File: src/rtl/neokeon_rotr32_by1_fun_pkg.sv
// Shared Neokeon word types and bit-permutation helpers.
// Reused by Theta and Pi1/Pi2 blocks.
package neokeon_rotr32_by1_fun_pkg;

  localparam int NEOKEON_WORD_W = 32;

  typedef logic [NEOKEON_WORD_W-1:0] word_t;

  // Right rotate by one: bit 0 wraps into bit 31.
  function automatic word_t rotr1(input word_t w);
    word_t r;
    r = '0;
    for (int i = 0; i < NEOKEON_WORD_W; i++) begin
      r[i] = w[(i + 1) % NEOKEON_WORD_W];
    end
    return r;
  endfunction

endpackage

File: src/rtl/neokeon_rotr_core.sv
// Combinational ROTR-by-1 permutation of one Neokeon word.
// Pure wiring, no arithmetic.
module neokeon_rotr_core
  import neokeon_rotr32_by1_fun_pkg::*;
(
  input  word_t data_i,
  output word_t data_o
);

  assign data_o = rotr1(data_i);

endmodule

File: src/rtl/neokeon_rotr32_by1_fun.sv
// Registered ROTR32-by-1 with one-cycle latency.
// Output data holds between valid words.
module neokeon_rotr32_by1_fun
  import neokeon_rotr32_by1_fun_pkg::*;
#(
  parameter int DATA_W  = 32,
  parameter int ROT_AMT = 1
) (
  input  logic              inClk,
  input  logic              inRst,
  input  logic              inValid,
  input  logic [DATA_W-1:0] inDataWord,
  output logic [DATA_W-1:0] outputData,
  output logic              outValid
);

  if (DATA_W != NEOKEON_WORD_W || ROT_AMT != 1) begin : g_bad_cfg
    $error("neokeon_rotr32_by1_fun: only DATA_W=32, ROT_AMT=1");
  end

  word_t rot_w;
  word_t data_d, data_q;
  logic  valid_d, valid_q;

  neokeon_rotr_core u_core (
    .data_i (inDataWord),
    .data_o (rot_w)
  );

  // Word is only looked at when qualified, so idle X/Z never propagates.
  always_comb begin
    data_d  = data_q;
    valid_d = 1'b0;
    if (inValid) begin
      data_d  = rot_w;
      valid_d = 1'b1;
    end
  end

  always_ff @(posedge inClk) begin
    if (inRst) begin
      data_q  <= '0;
      valid_q <= 1'b0;
    end else begin
      data_q  <= data_d;
      valid_q <= valid_d;
    end
  end

  assign outputData = data_q;
  assign outValid   = valid_q;

endmodule

File: config.mk
export PLATFORM = asap7
export DESIGN_NAME = neokeon_rotr32_by1_fun
export DESIGN_NICKNAME = d
export VERILOG_FILES = /design/src/rtl/neokeon_rotr32_by1_fun_pkg.sv /design/src/rtl/neokeon_rotr_core.sv /design/src/rtl/neokeon_rotr32_by1_fun.sv
export SDC_FILE = /design/constraint.sdc
export NUM_CORES = 1
export LEC_CHECK = 0
export BUFFER_PORTS_ARGS = -buffer_cell BUFx2_ASAP7_75t_R
export CORE_UTILIZATION = 40
export CORNER = BC
export CTS_CLUSTER_DIAMETER = 8
export DETAILED_ROUTE_END_ITERATION = 12
export GPL_TIMING_DRIVEN = 0
export PLACE_DENSITY = 0.67
export SLEW_MARGIN = 0
export SYNTH_ARGS = -nofsm -noshare
export SYNTH_HDL_FRONTEND = slang
export SYNTH_SLANG_ARGS = --single-unit
File: constraint.sdc
# times in ps, capacitances in fF
create_clock -name inClk -period 110 [get_ports inClk]
set_input_delay 16.5 -clock inClk [delete_from_list [all_inputs] [get_ports inClk]]
set_output_delay 16.5 -clock inClk [all_outputs]
set_load 3 [all_outputs]
Yosys cells after proc, flatten, opt, wreduce, memory -nomap -nowiden
Cells that the tools add are included.
{"block": "word_totals", "regBits": 33, "input_bits": 35, "out_inout_bits": 33, "wordCells": 3}
{"block": "classes", "muxes": 1}
{"cell": "2-to-1 mux 1 bit", "n": 1}

Logic depth before layout (Yosys ltp)
Gate-level depths: netlist of run 1.
{"block": "logic_depth", "depth_word": 1, "depth_mapped": 4, "ltp_nobuf": 2}

Cells and area by module
A second synthesis of run 1 with hierarchy kept.
{"block": "unflattened", "cells_unflattened": 206, "hier_area_um2": 23.561}
{"mod": "neokeon_rotr32_by1_fun", "instances": 1, "cells_per_inst": 174, "area_per_inst_um2": 21.228, "seq_area_each_um2": 9.623}
{"mod": "neokeon_rotr_core", "instances": 1, "cells_per_inst": 32, "area_per_inst_um2": 2.333, "seq_area_each_um2": 0.000}

Worst setup path after synthesis of run 1
Ideal clock, no wire load.
{"block": "synth_timing", "path_type": "input to register", "from": "in inValid", "to": "reg data_q[10] (netlist: outputData[10])", "setup_ps": 15.1, "t_arrival_ps": 73.5, "t_required_ps": 94.9, "slack_ps": 21.4, "cell_stages": 4, "path_buffers": 2, "cell_sequence": "BUFx6f BUFx6f AND2x2 OA21x2"}
{"item": "start: declaration", "line_no": "neokeon_rotr32_by1_fun.sv:11", "text": "input logic inValid,"}
{"item": "end signal: assignment", "line_no": "neokeon_rotr32_by1_fun.sv:45", "text": "data_q <= data_d;"}
{"item": "end: declaration", "line_no": "neokeon_rotr32_by1_fun.sv:22", "text": "word_t data_d, data_q;"}

Worst setup path after layout of run 1
{"block": "layout_timing", "from": "reg data_q[27] (netlist: outputData[27])", "to": "out outputData[27]"}
{"item": "end: declaration", "line_no": "neokeon_rotr32_by1_fun.sv:13", "text": "output logic [DATA_W-1:0] outputData,"}
No word-level cell between the ends.

==> metrics.md, run 1 <==
| Metric | Value |
|---|---|
| Run status | `finished, violations left` |
| Failing checks | `negative setup slack` |
| GPL Wtd Cong | `0.520` |
| Max stage delay on crit path | `42 ps` |
| Placed Instances | `292` |
| Aggregate global-route resource usage | `6.06%` |
| Clk slew on worst S/H paths | `21 ps` |
| Avg WL per Cell | `1.21 µm` |
| First-pass DRT Iterations | `3` |
| Hold Path Sink | `outputData[30]` |
| Post-synthesis sequential area ratio | `45.3%` |
| Critical R2R Capture | `outputData[15]` |
| Area contributors post-synth | `DFFHQNx1 (45%), OA21x2 (15%), AND2x2 (14%)` |
| Crit share post-route | `108%` |
| Slew @ Worst Pin | `28.9 ps` |
| Ys async rst share | `0%` |
| Final hold viol count | `0` |
| Top cells by count, synth | `INVx1 (34), AND2x2 (33), DFFHQNx1 (33), NOR2x1 (32), OA21x2 (32)` |
| Reg2Reg Depth | `4` |
| Total CTS buffers | `5` |
| Root Driver | `BUFx2` |
| Syn_nets | `209` |
| Average size of a mapped cell | `0.122 µm²` |
| Final min period | `119 ps` |
| Die X | `9.28 µm` |
| Detailed-route via count | `1598` |
| Reg-to-Reg Start | `outputData[15]` |
| Critical path's slowest cell | `DFFHQNx1` |
| Post-route setup TNS | `-232 ps` |
| Diode count | `0` |
| Final HPWL DP | `302 µm` |
| Vias in the first global route | `1682` |
| Synth Flop Type | `DFFHQNx1` |
| Count leader, synth | `INVx1` |
| Filler cell count | `306` |
| Nets | `314` |
| Crit Path Max Fanout | `2` |
| Slew margin rel. | `91.0%` |
| Distinct cells, synth | `7` |
| Min-Delay Startpoint | `inRst` |
| Cell accounting for the most synthesized area | `DFFHQNx1` |
| Final wirelength | `399 µm` |
| Setup violators final | `33` |
| # IOs | `68` |
| Unrepaired setup endpoints after global routing | `yes` |
| Leakage Power | `21.7 nW` |
| Area Overhead vs Synth | `47.9%` |
| Startpoint types | `register` |
| Critical path class | `reg -> out` |
| Worst Path Arrival | `103 ps` |
| DR DRC count | `0` |
| Hold Crit Class | `in -> reg` |
| Post-Layout Cell Count | `331` |
| Final standard cell area without fillers | `31.4 µm²` |
| Multi-input gate area | `8.95 µm²` |
| CTS hold repair buffers | `0` |
| Total grt overflow | `0` |
| Max-slew violation count | `0` |
| CTS tree | `done` |
| Vias per cell | `4.83` |
| Max-cap violation count | `0` |
| Port buffer count | `66` |
| Clock Latency Late Sink | `36 ps` |
| Pwr Total | `0.965 mW` |
| Yosys Warn Count | `1` |
| PD cells | `30700 nW/µm²` |
| Cells after synthesis | `174` |
| Yosys top cell area share | `45.3%` |
| WP data required | `94 ps` |
| Fin util | `61.8%` |
| Initial core utilization | `41.8%` |
| Flop2flop setup slack | `16 ps` |
| Register Area | `9.62 µm²` |
| Die Area | `86.2 µm²` |
| Highest clock rate | `8400 MHz` |
| First-pass GRT wire length | `669 µm` |
| Max Clock Skew | `0 ps` |
| Fraction of layout cells with a size suffix above 1 | `64.5%` |
| Seq cells post-synth | `33` |
| Worst Hold Path Cells | `3` |
| Synthesized area | `21.2 µm²` |
| # rows | `26` |
| Placed cell areas | `27.6 µm²` |
| Die Ht | `9.28 µm` |
| Max Root-Sink Buffers | `2` |
| Initial drt markers | `19` |
| CP cell instances | `INVx1 > BUFx3` |
| Peak VDD IR | `6.59 mV` |
| CTS sink count | `33` |
| CTS H-tree lvls | `2` |
| Core area | `50.8 µm²` |
| CP Capture Type | `output port` |
| CP top delay family | `flip-flops` |
| Largest net degree at the start of global routing | `11` |
| Worst setup margin | `-9.09 ps` |
| Post-DRT Antenna Nets | `0` |
| Buf/Inv on CP | `2` |
## kinds of logic (layout without fill, tap and decap cells)
family / count (synthesis) / count (layout) / synth area share [%]
simple gates: 65 / 65 / 26.8
flops: 33 / 33 / 45.3
compound gates: 32 / 32 / 15.4
buf+inv: 44 / 149 / 12.5
## registers in the layout, indices dropped and copies added (netlist names)
register / count
outputData: 32
outValid: 1
## power breakdown
group	switching (mW)	total, mW	internal (mW)	leakage (nW)
Clock	0.143	0.238	0.0947	0.348
Sequential	0.0140	0.489	0.475	5.34
Combinational	0.0958	0.237	0.142	16.0
## worst max path at each step
stage / startpoint / end / slack, ps / cells after the start
floorplan: inValid / outputData[10] / 21 / 4
global placement: inRst / outputData[8] / 4 / 4
detailed placement: inRst / outputData[27] / 4 / 4
CTS: outputData[7] / outputData[7] / -12 / 2
global route: outputData[23] / outputData[23] / -15 / 2
finish: outputData[27] / outputData[27] / -9 / 2
## worst reg2reg max path, stage by stage, from the launching register on
cell and delay (ps):
DFFHQNx1 41, BUFx3 16, BUFx3 12, NOR2x1 6
OA21x2 15
## per-stage QoR
step	hold WS (ps)	setup WS, ps
detailed placement	44.9	4.25
global placement	44.4	4.22
floorplan	28.8	21.4
CTS	3.10	-11.6
global route	2.53	-14.5
finish	3.31	-9.09
## cell usage in the layout, fill, tap and decap left out
cell | netlist | layout
BUFx3 | 0 | 65
BUFx2 | 4 | 43
INVx1 | 34 | 34
AND2x2 | 33 | 33
DFFHQNx1 | 33 | 33
NOR2x1 | 32 | 32
OA21x2 | 32 | 32
BUFx6f | 6 | 6
BUFx4f | 0 | 1
## layer usage
layer / vias up / GRT usage [%] / routed length, µm
M4: 41 / 3.68 / 37
M5: 0 / 3.30 / 32
M2: 756 / 11.8 / 157
M3: 83 / 11.2 / 173
M6: 0 / 0 / 0
M1: 718 / - / -
M7: - / 0 / 0
## layout make-up
class | count | area share, %
clock buffers | 7 | 1.76
inverters | 34 | 4.74
plain buffers | 10 | 3.72
multi-input cells | 97 | 28.5
repair buffers | 98 | 25.8
flip-flops and latches | 33 | 30.7
well taps | 52 | 4.83
## repair_timing
action                                  in CTS  in global routing
endpoints found under the setup margin      33                 33
gates resized for setup                     33                  0
setup buffers                               25                  7
(Power assumes the default switching activity.)
==> run 2: changes to the inputs <==
--- a/config.mk
+++ b/config.mk
@@ -5,13 +5,13 @@
 export SDC_FILE = /design/constraint.sdc
 export NUM_CORES = 1
 export LEC_CHECK = 0
-export BUFFER_PORTS_ARGS = -buffer_cell BUFx2_ASAP7_75t_R
 export CORE_UTILIZATION = 40
 export CORNER = BC
 export CTS_CLUSTER_DIAMETER = 8
 export DETAILED_ROUTE_END_ITERATION = 12
+export DONT_BUFFER_PORTS = 1
 export GPL_TIMING_DRIVEN = 0
-export PLACE_DENSITY = 0.67
+export PLACE_DENSITY = 0.56
 export SLEW_MARGIN = 0
 export SYNTH_ARGS = -nofsm -noshare
 export SYNTH_HDL_FRONTEND = slang
==> metrics.md, run 2 (same netlist as run 1, synthesis figures left out) <==
| Metric | Value |
|---|---|
| Run status | `finished, violations left` |
| Failing checks | `negative setup slack` |
| Vias in the first global route | `1619 (-3.7%)` |
| CTS H-tree lvls | `2 (unchanged)` |
| Initial drt markers | `11 (-8)` |
| PD cells | `35400 nW/µm² (+15%)` |
| Worst Path Arrival | `95 ps (-7 ps)` |
| CTS tree | `done` |
| Final min period | `112 ps (-7.49 ps)` |
| Final wirelength | `409 µm (+2.5%)` |
| Crit share post-route | `101% (-6.8 points)` |
| Hold Crit Class | `in -> reg` |
| Max Root-Sink Buffers | `2 (unchanged)` |
| CP cell instances | `INVx2` |
| Most common cell after layout, fill and taps aside | `BUFx2` |
| Initial core utilization | `41.8% (unchanged)` |
| Vias per cell | `5.09 (+5.4%)` |
| Peak VDD IR | `7.80 mV (+18%)` |
| Largest register FFs | `32 (unchanged)` |
| DR DRC count | `0 (unchanged)` |
| # IOs | `68 (unchanged)` |
| Worst setup margin | `-1.60 ps (+7.49 ps)` |
| Nets | `286 (-8.9%)` |
| Clk slew on worst S/H paths | `23 ps (+2 ps)` |
| Unrepaired setup endpoints after global routing | `yes` |
| Die X | `9.28 µm (unchanged)` |
| Max-slew violation count | `0 (unchanged)` |
| Detailed-route via count | `1547 (-3.2%)` |
| Slew margin rel. | `90.7% (-0.27 points)` |
| Fin util | `58.5% (-3.3 points)` |
| WP data required | `94 ps (about the same)` |
| Area Overhead vs Synth | `40.0%` |
| CTS sink count | `33 (unchanged)` |
| Max-cap violation count | `0 (unchanged)` |
| Final HPWL DP | `295 µm (-2.4%)` |
| CP Capture Type | `output port` |
| First-pass GRT wire length | `674 µm (+0.75%)` |
| Die Area | `86.2 µm² (unchanged)` |
| Total CTS buffers | `5 (unchanged)` |
| Die Ht | `9.28 µm (unchanged)` |
| Filler cell count | `295 (-3.6%)` |
| # rows | `26 (unchanged)` |
| Critical path's slowest cell | `DFFHQNx1` |
| Root Driver | `BUFx2` |
| Buf/Inv on CP | `1 (-1)` |
| Crit Path Max Fanout | `2 (unchanged)` |
| Startpoint types | `register` |
| Port buffer count | `0 (-100%)` |
| Max Clock Skew | `0 ps (unchanged)` |
| Diode count | `0 (unchanged)` |
| Aggregate global-route resource usage | `6.22% (+0.16 points)` |
| Post-DRT Antenna Nets | `0 (unchanged)` |
| Max stage delay on crit path | `45 ps (+3 ps)` |
| Highest clock rate | `8960 MHz (+6.7%)` |
| Slew @ Worst Pin | `29.8 ps (+0.872 ps)` |
| Clock Latency Late Sink | `37 ps (about the same)` |
| Commonest cells after routing, fill and taps aside | `BUFx2 (46), BUFx3 (34), INVx2 (33), AND2x2 (33), DFFHQNx1 (33)` |
| Largest net degree at the start of global routing | `11 (unchanged)` |
| Core area | `50.8 µm² (unchanged)` |
| Total grt overflow | `0 (unchanged)` |
| GPL Wtd Cong | `0.516 (-0.85%)` |
| Final hold viol count | `0 (unchanged)` |
| Final Hold Slack | `1.66 ps (-1.65 ps)` |
| First-pass DRT Iterations | `3 (unchanged)` |
| Leakage Power | `20.3 nW (-6.2%)` |
| Fraction of layout cells with a size suffix above 1 | `73.8% (+9.3 points)` |
| Setup violators final | `6 (-82%)` |
| Critical path class | `reg -> out` |
| CP top delay family | `flip-flops` |
| Avg WL per Cell | `1.35 µm (+12%)` |
-- run 2: worst paths after layout --
path | from | to | slack (ps) | depth (start not counted)
worst min-delay path | inRst | outputData[29] | 2 | 3
worst max-delay path | outputData[1] | outputData[1] | -2 | 1
worst max register to register | outputData[30] | outputData[30] | 11 | 4
worst min register to register | outputData[1] | outputData[1] | 53 | 2
-- run 2: worst reg2reg max path, stage delays in order (launching register included) --
cell and delay [ps]:
DFFHQNx1 44, BUFx3 17, NOR2x1 7, OA21x2 15, BUFx2 12
-- run 2: final cells by class --
| type | count | area [µm²] | share of cell area [%] |
|---|---|---|---|
| buffer | 10 | 1.17 | 3.92 |
| sequential | 33 | 9.62 | 32.4 |
| inverter | 34 | 1.97 | 6.62 |
| tap | 52 | 1.52 | 5.10 |
| clock buffer | 8 | 0.904 | 3.04 |
| multi-input combinational | 97 | 8.95 | 30.1 |
| timing repair buffer | 70 | 5.60 | 18.8 |
-- run 2: stage by stage --
step	cell area [µm²]	power, mW	setup WS (ps)	TNS, ps	cells
floorplan	21.2	0.637	21.4	0	174
global placement	22.7	0.647	17.1	0	226
detailed placement	22.7	0.648	16.6	0	226
CTS	29.0	1.05	-3.41	-19.1	295
global route	29.7	1.08	-7.02	-152	304
finish	29.7	1.05	-1.60	-5.28	304
-- run 2: repair_timing --
item / 4_1_cts / 5_1_grt
hold buffers: 33 / 3
resized for setup: 31 / 2
setup buffers: 28 / 6
hold endpoints to repair: 33 / 3
pin swaps: 0 / 0
setup endpoints to repair: 32 / 33
-- run 2: report_power, final --
group          internal, mW  leakage (nW)  switching [mW]  total [mW]
Clock                 0.195         0.718           0.155       0.349
Sequential            0.475          5.34          0.0198       0.495
Combinational         0.117          14.3          0.0910       0.208
Total                 0.787          20.3           0.265        1.05
-- run 2: metal layers --
metal | GRT usage, % | wire length (µm) | vias up
M1 | - | - | 663
M2 | 11.2 | 149 | 753
M3 | 11.6 | 181 | 91
M4 | 3.82 | 39 | 40
M5 | 4.09 | 39 | 0
M6 | 0 | 0 | 0
M7 | 0 | 0 | -
